===== src/rtl/led_pkg.sv =====
// Shared types and defaults for the breathing-LED block.
package led_pkg;

  typedef enum logic [1:0] {
    RAMP_UP   = 2'd0,
    HOLD_HIGH = 2'd1,
    RAMP_DOWN = 2'd2,
    HOLD_LOW  = 2'd3
  } phase_e;

  localparam int unsigned DefPwmBits   = 8;
  localparam int unsigned DefHoldTicks = 16;

  // A single hold tick still needs a 1-bit counter.
  function automatic int unsigned hold_cnt_width(int unsigned ticks);
    return ($clog2(ticks) < 1) ? 1 : $clog2(ticks);
  endfunction

endpackage


===== src/rtl/pwm_gen.sv =====
// Free-running PWM counter with a registered duty compare.
module pwm_gen #(
  parameter int unsigned PWM_BITS = 8
) (
  input  logic                clk,
  input  logic                reset_n,
  input  logic                en,
  input  logic [PWM_BITS-1:0] duty,
  output logic                pwm_out
);

  logic [PWM_BITS-1:0] r_cnt;
  logic                r_out;

  always_ff @(posedge clk or negedge reset_n) begin
    if (!reset_n) begin
      r_cnt <= '0;
      r_out <= 1'b0;
    end else if (!en) begin
      r_cnt <= '0;
      r_out <= 1'b0;
    end else begin
      r_cnt <= r_cnt + PWM_BITS'(1);
      r_out <= (r_cnt < duty);
    end
  end

  assign pwm_out = r_out;

endmodule


===== src/rtl/led_breath.sv =====
// Breathing LED: ramps PWM duty up, holds, ramps down, holds, one step per tick strobe.
module led_breath
  import led_pkg::*;
#(
  parameter int unsigned PWM_BITS   = DefPwmBits,
  parameter int unsigned HOLD_TICKS = DefHoldTicks
) (
  input  logic                clk,
  input  logic                reset_n,
  input  logic                en,
  input  logic                step_tick,
  output logic                led,
  output logic [PWM_BITS-1:0] duty,
  output logic [1:0]          phase
);

  localparam int unsigned         HoldW    = hold_cnt_width(HOLD_TICKS);
  localparam logic [PWM_BITS-1:0] Max      = '1;
  localparam logic [PWM_BITS-1:0] MaxM1    = Max - PWM_BITS'(1);
  localparam logic [HoldW-1:0]    HoldLast = HoldW'(HOLD_TICKS - 1);

  phase_e              r_phase, w_phase_d;
  logic [PWM_BITS-1:0] r_duty, w_duty_d;
  logic [HoldW-1:0]    r_hold, w_hold_d;

  always_ff @(posedge clk or negedge reset_n) begin
    if (!reset_n) begin
      r_phase <= RAMP_UP;
      r_duty  <= '0;
      r_hold  <= '0;
    end else begin
      r_phase <= w_phase_d;
      r_duty  <= w_duty_d;
      r_hold  <= w_hold_d;
    end
  end

  always_comb begin
    w_phase_d = r_phase;
    w_duty_d  = r_duty;
    w_hold_d  = r_hold;
    if (!en) begin
      w_phase_d = RAMP_UP;
      w_duty_d  = '0;
      w_hold_d  = '0;
    end else if (step_tick) begin
      unique case (r_phase)
        RAMP_UP: begin
          // duty==MAX cannot occur here normally; escape to the hold without wrapping
          if (r_duty == Max) begin
            w_phase_d = HOLD_HIGH;
            w_hold_d  = '0;
          end else begin
            w_duty_d = r_duty + PWM_BITS'(1);
            if (r_duty == MaxM1) begin
              w_phase_d = HOLD_HIGH;
              w_hold_d  = '0;
            end
          end
        end
        HOLD_HIGH: begin
          if (r_hold == HoldLast) begin
            w_phase_d = RAMP_DOWN;
            w_hold_d  = '0;
          end else begin
            w_hold_d = r_hold + HoldW'(1);
          end
        end
        RAMP_DOWN: begin
          if (r_duty == '0) begin
            w_phase_d = HOLD_LOW;
            w_hold_d  = '0;
          end else begin
            w_duty_d = r_duty - PWM_BITS'(1);
            if (r_duty == PWM_BITS'(1)) begin
              w_phase_d = HOLD_LOW;
              w_hold_d  = '0;
            end
          end
        end
        HOLD_LOW: begin
          if (r_hold == HoldLast) begin
            w_phase_d = RAMP_UP;
            w_hold_d  = '0;
          end else begin
            w_hold_d = r_hold + HoldW'(1);
          end
        end
      endcase
    end
  end

  pwm_gen #(
    .PWM_BITS(PWM_BITS)
  ) u_pwm_gen (
    .clk    (clk),
    .reset_n(reset_n),
    .en     (en),
    .duty   (r_duty),
    .pwm_out(led)
  );

  assign duty  = r_duty;
  assign phase = r_phase;

endmodule


===== config.mk =====
export PLATFORM = ihp-sg13g2
export DESIGN_NAME = led_breath
export DESIGN_NICKNAME = d
export VERILOG_FILES = /design/src/rtl/led_pkg.sv /design/src/rtl/pwm_gen.sv /design/src/rtl/led_breath.sv
export SDC_FILE = /design/constraint.sdc
export NUM_CORES = 1
export LEC_CHECK = 0
export ABC_AREA = 1
export BUFFER_PORTS_ARGS = -buffer_cell sg13g2_buf_2
export CAP_MARGIN = 20
export CORE_MARGIN = 20
export CORE_UTILIZATION = 59
export CTS_BUF_LIST = sg13g2_buf_8 sg13g2_buf_16
export CTS_CLUSTER_SIZE = 4
export DETAILED_ROUTE_END_ITERATION = 8
export HOLD_SLACK_MARGIN = 0.02
export PLACE_DENSITY = 0.79
export REMOVE_ABC_BUFFERS = 1
export SYNTH_ARGS = -nofsm -noshare
export SYNTH_HDL_FRONTEND = slang
export SYNTH_HIERARCHICAL = 1
export SYNTH_SLANG_ARGS = --single-unit

===== constraint.sdc =====
create_clock -name clk -period 1.35 [get_ports clk]
set_input_delay 0.405 -clock clk [delete_from_list [all_inputs] [get_ports clk]]
set_output_delay 0.405 -clock clk [all_outputs]
set_load 0.005 [all_outputs]

After elaboration in Yosys (flattened, before gate mapping)
Cells that the tools add are included.
{"block": "totals", "ff_bits": 23, "out_inout_bits": 11, "in_bits": 4, "elab_cells": 55}
{"block": "op_classes", "n_mux": 24, "eq_ne": 15, "n_reduce_logical": 6, "order_cmp": 1, "add_sub_neg": 4}
{"op": "$mux 8", "count": 5}
{"op": "$mux 4", "count": 7}
{"op": "$add 8x1->8 const B", "count": 2}
{"op": "$eq 8x8->1 const B", "count": 2}
{"op": "$mux 2", "count": 8}
{"op": "$pmux 8 s2", "count": 1}
{"op": "$ne 3x3->1 const B", "count": 4}
{"op": "$pmux 4 s3", "count": 1}
{"op": "$eq 8x1->1 const B", "count": 1}
{"op": "$logic_not 8->1", "count": 1}
{"op": "$lt 8x8->1", "count": 1}
{"op": "$ne 4x4->1 const B", "count": 2}
{"op": "$pmux 2 s4", "count": 1}
{"op": "$sub 8x1->8 const B", "count": 1}
{"op": "$reduce_and 5->1", "count": 1}
{"op": "$add 4x1->4 const B", "count": 1}
{"op": "$eq 2x2->1 const B", "count": 2}
{"op": "$eq 4x4->1 const B", "count": 1}
{"op": "$reduce_and 4->1", "count": 1}
{"op": "$ne 3x1->1 const B", "count": 1}
{"op": "$reduce_and 3->1", "count": 1}
{"op": "$eq 2x1->1 const B", "count": 1}
{"op": "$logic_not 2->1", "count": 1}
{"op": "$ne 2x1->1 const B", "count": 1}
{"op": "other kinds (2)", "count": 2}

Longest topological paths before layout
Gate-level depths: netlist of run 1.
{"block": "logic_depth", "word_depth": 6, "ltp_mapped": 10, "depth_no_buf": 10}

By module
Netlist of run 1, hierarchy kept.
{"module": "led_breath", "instances": 1, "area_each_um2": 1660.1, "cells_per_inst": 132, "seq_area_each_um2": 685.8}
{"module": "pwm_gen", "instances": 1, "area_each_um2": 916.2, "cells_per_inst": 67, "seq_area_each_um2": 440.9}

Least setup slack after synthesis of run 1
No wires, ideal clock.
{"block": "synth_path", "kind": "register -> register", "startpoint": "register r_duty[2], in the netlist duty[2]", "endpoint": "register r_duty[4], in the netlist duty[4]", "setup_ns": 0.130, "path_buffers": 0, "arrival_ns": 0.875, "path_slack_ns": 0.345, "period_less_slack_ns": 1.005, "stages_incl_launch_ff": 9, "path_cell_list": "dfrbpq_1 -> nand2_1 -> nor2_1 -> nand3_1 -> nand2_1 -> a21oi_2 -> nand2_1 -> nor2_1 -> nor3_1"}
{"block": "synth_via", "elab_chain_len": 5, "elab_cells_between_ends": 12, "cone_classes": "2 x add/sub; 3 x eq/ne; 5 x mux; 2 x reduce/logical"}
{"item": "from (decl)", "line": "led_breath.sv:23", "text": "logic [PWM_BITS-1:0] r_duty, w_duty_d;"}
{"item": "from (signal assigned)", "line": "led_breath.sv:33", "text": "r_duty <= w_duty_d;"}
{"item": "$sub 8x1->8 or $add 8x1->8 (tied branches)", "line": "led_breath.sv:74, led_breath.sv:54"}
{"item": "$mux 8 (on tied branches)", "line": "led_breath.sv:70, led_breath.sv:50"}
{"item": "$pmux 8 s2", "line": "led_breath.sv:47", "text": "unique case (r_phase)"}
{"item": "$mux 8", "line": "led_breath.sv:46", "text": "end else if (step_tick) begin"}
{"item": "$mux 8", "line": "led_breath.sv:42", "text": "if (!en) begin"}
Several ways; a longest one is shown, not always the timed one. The select of a mux whose other input is x is not followed.
A chain may end at the register's enable or synchronous reset.

Final worst setup path of run 1
{"block": "layout_path", "startpoint": "register r_duty[4], in the netlist duty[4]", "endpoint": "register r_duty[4], in the netlist duty[4]"}
The elaborated chain is that of the path after synthesis.

==> results of run 1 <==
[state kept, by name, indices dropped and copies added, names as in the netlist]
register           count
r_hold                 4
u_pwm_gen/pwm_out      1
u_pwm_gen/r_cnt        8
phase                  2
duty                   8
[cell families after synthesis]
kind of cell | count (synthesis) | synth area share
AO/OA/AOI/OAI | 34 | 0.1246
flip-flops | 23 | 0.4373
XOR/XNOR | 2 | 0.01127
buffers and inverters | 26 | 0.05705
AND/OR/NAND/NOR | 114 | 0.3697
[stage by stage]
step,cell area [um^2],setup slack [ns],hold WS [ns]
final,2912,0.1186,0.2990
after global routing,2912,0.004662,0.3115
after CTS,2885,0.08922,0.3017
after detailed placement,2762,0.1048,0.2934
after global placement,2762,0.1916,0.2856
after floorplan,2576,0.3450,0.2720
[layout make-up]
class,instances,area share
multi-input combinational,150,0.4486
sequential,23,0.3875
timing repair buffer,25,0.07103
clock inverter,1,0.001869
inverter,26,0.05047
clock buffer,5,0.04050
[timing repair]
| item | in CTS | in global routing |
|---|---|---|
| setup buffers | 0 | 3 |
| setup endpoints to repair | 0 | 5 |
| hold buffers | 0 | 0 |
| gates resized for setup | 0 | 2 |
[where the power goes]
part           total [uW]  switching (uW)  internal, uW
clock                 456             181           276
combinational         658             393           265
sequential           1190             102          1090
[cell usage after synthesis (all sizes together)]
master,instances,area [um^2]
nand2b,2,18.14
and2,3,27.22
a21oi,15,141.5
nor2b,7,70.76
a22oi,4,43.39
nor3,13,139.7
nor2,30,225.0
nand3,12,108.9
dfrbpq,23,1127
o21ai,15,136.1
nand2,47,362.9
xor2,1,14.52
inv,26,147.0
xnor2,1,14.52
[worst max-delay path: cells and delay by family, from the launching register on]
kind / cells / cell delay (ns)
AO/OA/AOI/OAI: 1 / 0.11
buffers and inverters: 1 / 0.14
flip-flops: 1 / 0.25
AND/OR/NAND/NOR: 7 / 0.59
[worst max-delay path by stage]
stage / from / endpoint
after global placement: duty[1] / duty[4]
final: duty[4] / duty[4]
after CTS: duty[1] / duty[4]
after detailed placement: duty[1] / duty[4]
after global routing: duty[3] / duty[4]
after floorplan: duty[2] / duty[4]
[routing by layer]
metal   vias up  track usage
Metal1      726            -
Metal2      636       0.1582
Metal3       34      0.09974
Metal4        0    0.0004419
Metal5        -            0
==> flow_metrics.tcl, run 1 <==
set metrics [dict create \
    stdcell_count 230 \
    layout.nets 235 \
    endpoint_kind "register" \
    die_h_um 106.1 \
    drc 0 \
    wl_per_cell_um 20.25 \
    antenna_cells 0 \
    final.period_utilization 0.9121 \
    via_count 1396 \
    dp_hpwl_mm 3.633 \
    rows 16 \
    min_to "u_pwm_gen/r_cnt[0]" \
    cp_max_fo 7 \
    grt_use_total 0.06271 \
    dieWidth_um 106.1 \
    ant_nets 0 \
    start_kind "register" \
    min_path_cells 1 \
    top_layer_used "Metal4" \
    setup_viol 0 \
    min-delay-start "u_pwm_gen/r_cnt[0]" \
    metal3_length_mm 2.099 \
    cp_data_arrival_time_ns 1.24 \
    hold_class "register to register" \
    clockBufferDepth 2 \
    clk_pin_slew_worst_paths_ns 0.03 \
    worst_pin_slew_ns 0.2375 \
    ys_seq_area_frac 0.4373 \
    p_total_uw 2306 \
    drt-total-wl_mm 4.658 \
    reg2reg_depth 9 \
    cts_root_buffer "buf_8" \
    relSlewSlack 0.9053 \
    grt_pass1_vias 1341 \
    cts_tree "built" \
    worstReg2RegEnd "duty[4]" \
    skew_ns 0.002668 \
    ioPinCount 15 \
    crit_required_ns 1.36 \
    metal4_length_um 163 \
    crit_path_top_delay_cell "dfrbpq_1" \
    htree_levels 2 \
    power.leakage_uw 0.08177 \
    drive_gt1_frac 0.1652 \
    cap_violations 0 \
    tap_cells 0 \
    powerDensity_nw_per_um2 792.0 \
    max_freq_mhz 812.1 \
    drv_slew 0 \
    cpPeakStageDelay_ns 0.25 \
    metal2_length_mm 2.394 \
    area_growth_pct 13.03 \
    tns_ns 0 \
    netlist_instances 199 \
    clk_latency_ns 0.14 \
    syn_area_um2 2576 \
    rsz0062_at_grt "false" \
    crit_top_cell "nand2_1" \
    cts_buffers 5 \
    cts_sinks 23 \
    critical_path.cell_chain "nand2_1 -> nor2_1 -> nand3_1 -> nand2_1 -> a21oi_2 -> buf_1 -> nand2_1 -> nor2_1 -> nor3_1" \
    antenna_found_initial 0 \
    mostFrequentLayoutCells "40 x nand2_1, 28 x nor2_1, 24 x inv_1" \
    yosysWarnings 4 \
    synth_area_per_cell_um2 12.95 \
    r2r_slack_ns 0.12 \
    crit_type "register to register" \
    fillers 189 \
    coreArea_um2 3977 \
    outcome "finished, final reports clean" \
    final_common_cell "nand2_1" \
    dr.pass1.iters 4 \
    reg2reg_from "duty[4]" \
    ys_types 20 \
    grt_pass1_wl_mm 7.646 \
    multi_input_area_um2 1306 \
    io_buffers 14 \
    gp_congestion 0.4811 \
    first_iter_violations 118 \
    area.sequential_um2 1129 \
    dieArea_um2 11250 \
    grt_max_degree 9 \
    dp_cells 221 \
    grt.overflow.total 0 \
    vias_per_cell 6.070 \
    min_period_ns 1.231 \
    postLayoutCoreUtil 0.7322 \
    hold_viol 0 \
    drv_fanout 0 \
    irDropWorstVdd_mv 7.399 \
    start_util 0.6478 \
    synth-seq-cells 23 \
]
(Power assumes the default switching activity.)
==> run 2, diff against run 1 <==
--- a/config.mk
+++ b/config.mk
@@ -8,15 +8,16 @@
 export ABC_AREA = 1
 export BUFFER_PORTS_ARGS = -buffer_cell sg13g2_buf_2
 export CAP_MARGIN = 20
+export CELL_PAD_IN_SITES_DETAIL_PLACEMENT = 1
+export CELL_PAD_IN_SITES_GLOBAL_PLACEMENT = 2
 export CORE_MARGIN = 20
-export CORE_UTILIZATION = 59
+export CORE_UTILIZATION = 36
 export CTS_BUF_LIST = sg13g2_buf_8 sg13g2_buf_16
 export CTS_CLUSTER_SIZE = 4
 export DETAILED_ROUTE_END_ITERATION = 8
 export HOLD_SLACK_MARGIN = 0.02
-export PLACE_DENSITY = 0.79
+export PLACE_DENSITY = 0.78
 export REMOVE_ABC_BUFFERS = 1
 export SYNTH_ARGS = -nofsm -noshare
 export SYNTH_HDL_FRONTEND = slang
-export SYNTH_HIERARCHICAL = 1
 export SYNTH_SLANG_ARGS = --single-unit
==> run 2 against run 1 <==
Effect of this change: clock power shrank 0.9%; flip-flop and latch count unchanged; non-clock buffer count shrank 2; fmax grew 6.0%; largest power group unchanged; critical path depth is 1 higher; synthesized area grew 0.92%; largest cell class unchanged; setup slack improved by 0.069 ns; synthesized cell count grew 3.0%; global-route usage down 1.6 points.
==> flow_metrics.tcl, run 2 <==
set metrics [dict create \
    outcome "finished, final reports clean" \
    dp_hpwl_mm 3.949 \
    setup_viol 0 \
    skew_ns 0.002191 \
    drt-total-wl_mm 4.984 \
    ys_top_cells_by_count "51 x nand2_1, 26 x inv_1, 23 x dfrbpq_1, 23 x nor2_1, 15 x o21ai_1" \
    antenna_cells 0 \
    dieArea_um2 15620 \
    critical_path.cell_chain "nand2_2 -> inv_1 -> nand3_1 -> nand2_1 -> nand2b_1 -> nand2_2 -> nand2_2 -> inv_2 -> nand2_1 -> nand2_1" \
    wl_per_cell_um 21.48 \
    via_count 1314 \
    power.leakage_uw 0.2257 \
    grt_use_total 0.04648 \
    cts_tree "built" \
    endpoint_kind "register" \
    ys_seq_area_frac 0.4334 \
    ioPinCount 15 \
    synth_top_area_frac 0.4334 \
    drv_fanout 0 \
    max_freq_mhz 860.6 \
    grt_pass1_vias 1378 \
    cts_resized 0 \
    min_period_ns 1.162 \
    drive_gt1_frac 0.1638 \
    clockBufferDepth 2 \
    grt.overflow.total 0 \
    first_iter_violations 37 \
    yosys.area.top_type "dfrbpq_1" \
    layout.nets 237 \
    rows 21 \
    postCtsSetupRepairBufs 0 \
    yosysWarnings 1 \
    netlist_instances 205 \
    ant_nets 0 \
    synth_area_per_cell_um2 12.68 \
    final_common_cell "nand2_1" \
    cts_buffers 5 \
    path_buf_inv 2 \
    die_h_um 125.0 \
    grt_pass1_wl_mm 8.229 \
    cap_violations 0 \
    cts_root_buffer "buf_8" \
    drc 0 \
    hold_class "register to register" \
    tns_ns 0 \
    grt_max_degree 9 \
    clk_pin_slew_worst_paths_ns 0.03 \
    stdcell_count 232 \
    crit_required_ns 1.37 \
    cp_max_fo 7 \
    ys_types 19 \
    hold_ws_ns 0.2868 \
    relSlewSlack 0.9122 \
    crit_path_top_delay_cell "dfrbpq_1" \
    clk_latency_ns 0.14 \
    synth.area.top_cells "dfrbpq_1 43%, nand2_1 14%, nor2_1 6.4%" \
    crit_type "register to register" \
    tap_cells 0 \
    powerDensity_nw_per_um2 514.6 \
    dieWidth_um 125.0 \
    area_growth_pct 11.03 \
    cp_data_arrival_time_ns 1.19 \
    worst_pin_slew_ns 0.2201 \
    start_util 0.3877 \
    mostFrequentLayoutCells "51 x nand2_1, 27 x inv_1, 23 x nor2_1, 23 x dfrbpq_1" \
    final.period_utilization 0.8607 \
    syn_area_um2 2600 \
    ctsHoldBuffers 0 \
    dr.pass1.iters 4 \
    post-synth-top-count-cell "nand2_1" \
    coreArea_um2 6706 \
    drv_slew 0 \
    htree_levels 2 \
    synth-main-ff-cell "dfrbpq_1" \
    dp_cells 223 \
    start_kind "register" \
    synth-seq-cells 23 \
    cpPeakStageDelay_ns 0.26 \
    irDropWorstVdd_mv 9.832 \
    postLayoutCoreUtil 0.4305 \
    gp_congestion 0.4864 \
    crit_family "simple AND/OR/NAND/NOR gates" \
    hold_viol 0 \
    vias_per_cell 5.664 \
    fillers 509 \
    antenna_found_initial 0 \
    rsz0062_at_grt "false" \
    io_buffers 14 \
    cts_sinks 23 \
]
[run 2: logic make-up (layout without fill, tap and decap cells)]
| group | count (synthesis) | after routing | share of synthesized area |
|---|---|---|---|
| simple gates | 118 | 118 | 0.3706 |
| flops | 23 | 23 | 0.4334 |
| compound gates | 30 | 30 | 0.1074 |
| buf+inv | 32 | 59 | 0.07746 |
| xor+xnor | 2 | 2 | 0.01117 |
[run 2: final cells by class]
cell class / instances / area [um^2] / share of cell area
multi-input combinational: 150 / 1272 / 0.4406
sequential: 23 / 1127 / 0.3903
timing repair buffer: 23 / 194.1 / 0.06725
inverter: 30 / 170.6 / 0.05908
clock buffer: 5 / 117.9 / 0.04085
clock inverter: 1 / 5.443 / 0.001886
[run 2: worst register-to-register path: cells and delay by family, from the launching register on]
kind                   cells  stage delay (ns)
AND/OR/NAND/NOR            8             0.63
flip-flops                 1             0.26
buffers and inverters      2             0.15
[run 2: worst paths after layout]
path | slack [ns] | cells after the start | to | startpoint
setup / recovery | 0.19 | 10 | duty[7] | duty[1]
hold / removal | 0.29 | 2 | r_hold[3] | r_hold[3]
setup reg to reg | 0.19 | 10 | duty[7] | duty[1]
hold reg to reg | 0.29 | 2 | r_hold[3] | r_hold[3]
max in group asynchronous | 0.57 | 2 | duty[0] | reset_n
min in group asynchronous | 0.49 | 1 | u_pwm_gen.r_cnt[6] | reset_n
[run 2: metrics by stage]
stage	total power (uW)	worst slack [ns]	instance area (um^2)
after floorplan	1003	0.3679	2569
final	1486	0.1880	2887
after global placement	1042	0.1650	2742
after CTS	1498	0.1160	2865
after global routing	1531	0.02544	2887
after detailed placement	1044	0.1393	2742
[run 2: layer usage]
metal   global-route usage  wire [um]
Metal3             0.07439       2059
Metal4            0.005401        120
Metal2              0.1113       2803
Metal5                   0          0
[run 2: power by group]
part           internal [uW]  switching [uW]  total (uW)
registers                939            8.90         947
clock network            275             177         452
logic                   29.6            56.0        85.6
total                   1240             242        1490
==> run 3, diff against run 2 <==
--- a/config.mk
+++ b/config.mk
@@ -16,7 +16,7 @@
 export CTS_CLUSTER_SIZE = 4
 export DETAILED_ROUTE_END_ITERATION = 8
 export HOLD_SLACK_MARGIN = 0.02
-export PLACE_DENSITY = 0.78
+export PLACE_DENSITY_LB_ADDON = 0.1
 export REMOVE_ABC_BUFFERS = 1
 export SYNTH_ARGS = -nofsm -noshare
 export SYNTH_HDL_FRONTEND = slang
==> constraint.sdc (replaced) <==
create_clock -name clk -period 1.35 [get_ports clk]
set_input_delay 0.2025 -clock clk [delete_from_list [all_inputs] [get_ports clk]]
set_output_delay 0.2025 -clock clk [all_outputs]
set_load 0.005 [all_outputs]
==> run 3 against run 2 <==
Effect of this change: die area is the same; critical path depth fell by 1; first-iteration DRC count grew 2.7%; final area down 0.75%; setup slack worse by 0.026 ns; non-clock buffer count shrank 3; critical endpoint unchanged; largest power group unchanged.
==> flow_metrics.tcl, run 3 (synthesis results as in run 2) <==
set metrics [dict create \
    antenna_cells 0 \
    setup_viol 0 \
    grt_pass1_vias 1402 \
    ant_nets 0 \
    power.leakage_uw 0.2258 \
    min_period_ns 1.188 \
    crit_required_ns 1.37 \
    drive_gt1_frac 0.1659 \
    ioPinCount 15 \
    max_freq_mhz 841.9 \
    layout.nets 234 \
    cp_data_arrival_time_ns 1.21 \
    dp_hpwl_mm 4.186 \
    cts_root_buffer "buf_8" \
    htree_levels 2 \
    clk_latency_ns 0.14 \
    endpoint_kind "register" \
    wl_per_cell_um 21.97 \
    clk_pin_slew_worst_paths_ns 0.03 \
    tns_ns 0 \
    coreArea_um2 6706 \
    vias_per_cell 5.563 \
    rsz0062_at_grt "false" \
    grt.overflow.total 0 \
    hold_viol 0 \
    dieArea_um2 15620 \
    gp_congestion 0.4827 \
    worst_pin_slew_ns 0.2594 \
    tap_cells 0 \
    final.period_utilization 0.8798 \
    dieWidth_um 125.0 \
    grt_pass1_wl_mm 8.337 \
    cts_buffers 5 \
    powerDensity_nw_per_um2 514.6 \
    start_kind "register" \
    drv_slew 0 \
    outcome "finished, final reports clean" \
    first_iter_violations 38 \
    drc 0 \
    relSlewSlack 0.8965 \
    cts_tree "built" \
    hold_class "input pin to asynchronous set/reset pin" \
    cts_resized 0 \
    clockBufferDepth 2 \
    dpl_cell_area_um2 2740 \
    area_growth_pct 10.19 \
    grt_max_degree 9 \
    drt-total-wl_mm 5.030 \
    rows 21 \
    drv_fanout 0 \
    crit_type "register to register" \
    final_common_cell "nand2_1" \
    io_buffers 14 \
    final_area_um2 2865 \
    antenna_found_initial 0 \
    start_util 0.3877 \
    cp_max_fo 8 \
    ctsHoldBuffers 0 \
    cts_sinks 23 \
    cap_violations 0 \
    irDropWorstVdd_mv 9.716 \
    dr.pass1.iters 4 \
    die_h_um 125.0 \
    postCtsSetupRepairBufs 0 \
    mostFrequentLayoutCells "51 x nand2_1, 27 x inv_1, 23 x nor2_1" \
    via_count 1274 \
    grt_use_total 0.04719 \
    skew_ns 0.001992 \
]
==> run 3: cell types whose count changed in the layout (fill, tap and decap cells not counted) <==
cell      change
buf_2         -1
dfrbpq_2      +1
dfrbpq_1      -1
buf_1         -2
==> run 3: per-stage QoR <==
step | util | hold WS [ns] | total power [uW] | std cells | setup slack [ns]
floorplan | - | 0.2593 | 1003 | 203 | 0.3679
global placement | 0.4086 | 0.2725 | 1042 | 223 | 0.1373
detailed placement | 0.4086 | 0.2816 | 1044 | 223 | 0.1522
CTS | 0.4269 | 0.2722 | 1495 | 229 | 0.1360
global route | 0.4272 | 0.2732 | 1528 | 229 | 0.02138
finish | 0.4272 | 0.2738 | 1474 | 229 | 0.1623
==> run 3: path summary, 6_finish.rpt <==
kind	startpoint	endpoint	slack, ns	cells past startpoint
max	phase[1]	duty[7]	0.16	9
min	reset_n	u_pwm_gen.r_cnt[7]	0.27	1
max reg2reg	phase[1]	duty[7]	0.16	9
min reg2reg	u_pwm_gen.r_cnt[0]	u_pwm_gen.r_cnt[0]	0.29	1
max in group asynchronous	reset_n	u_pwm_gen.r_cnt[0]	0.75	2
min in group clk	u_pwm_gen.r_cnt[0]	u_pwm_gen.r_cnt[0]	0.29	1
==> run 3: power by group <==
| group | total [uW] | switching, uW | internal [uW] |
|---|---|---|---|
| Sequential | 949 | 9.81 | 939 |
| Clock | 439 | 164 | 275 |
| Combinational | 85.8 | 56.4 | 29.3 |
==> run 3: cell type report <==
type | count | area, um^2
clock inverter | 1 | 5.443
fill | 514 | 3841
timing repair buffer | 20 | 170.6
inverter | 30 | 170.6
sequential | 23 | 1129
multi-input combinational | 150 | 1272
clock buffer | 5 | 117.9
==> run 3: worst max-delay path, stage by stage, from the launching register on <==
cell      delay (ns)
dfrbpq_1        0.22
inv_1           0.06
nor2_2          0.16
inv_2           0.09
nor2_2          0.09
nand2b_1        0.09
nand2_2         0.09
nand2_2         0.11
nand3_1         0.11
nand2_1         0.04
==> run 3: per-layer routing <==
layer / GRT usage / vias up / wire [um] / share of wire
Metal5: 0 / - / 0 / 0
Metal4: 0 / 0 / 55 / 0.011
Metal3: 0.07802 / 7 / 2265 / 0.45
Metal2: 0.1152 / 558 / 2710 / 0.54
Metal1: - / 709 / - / -
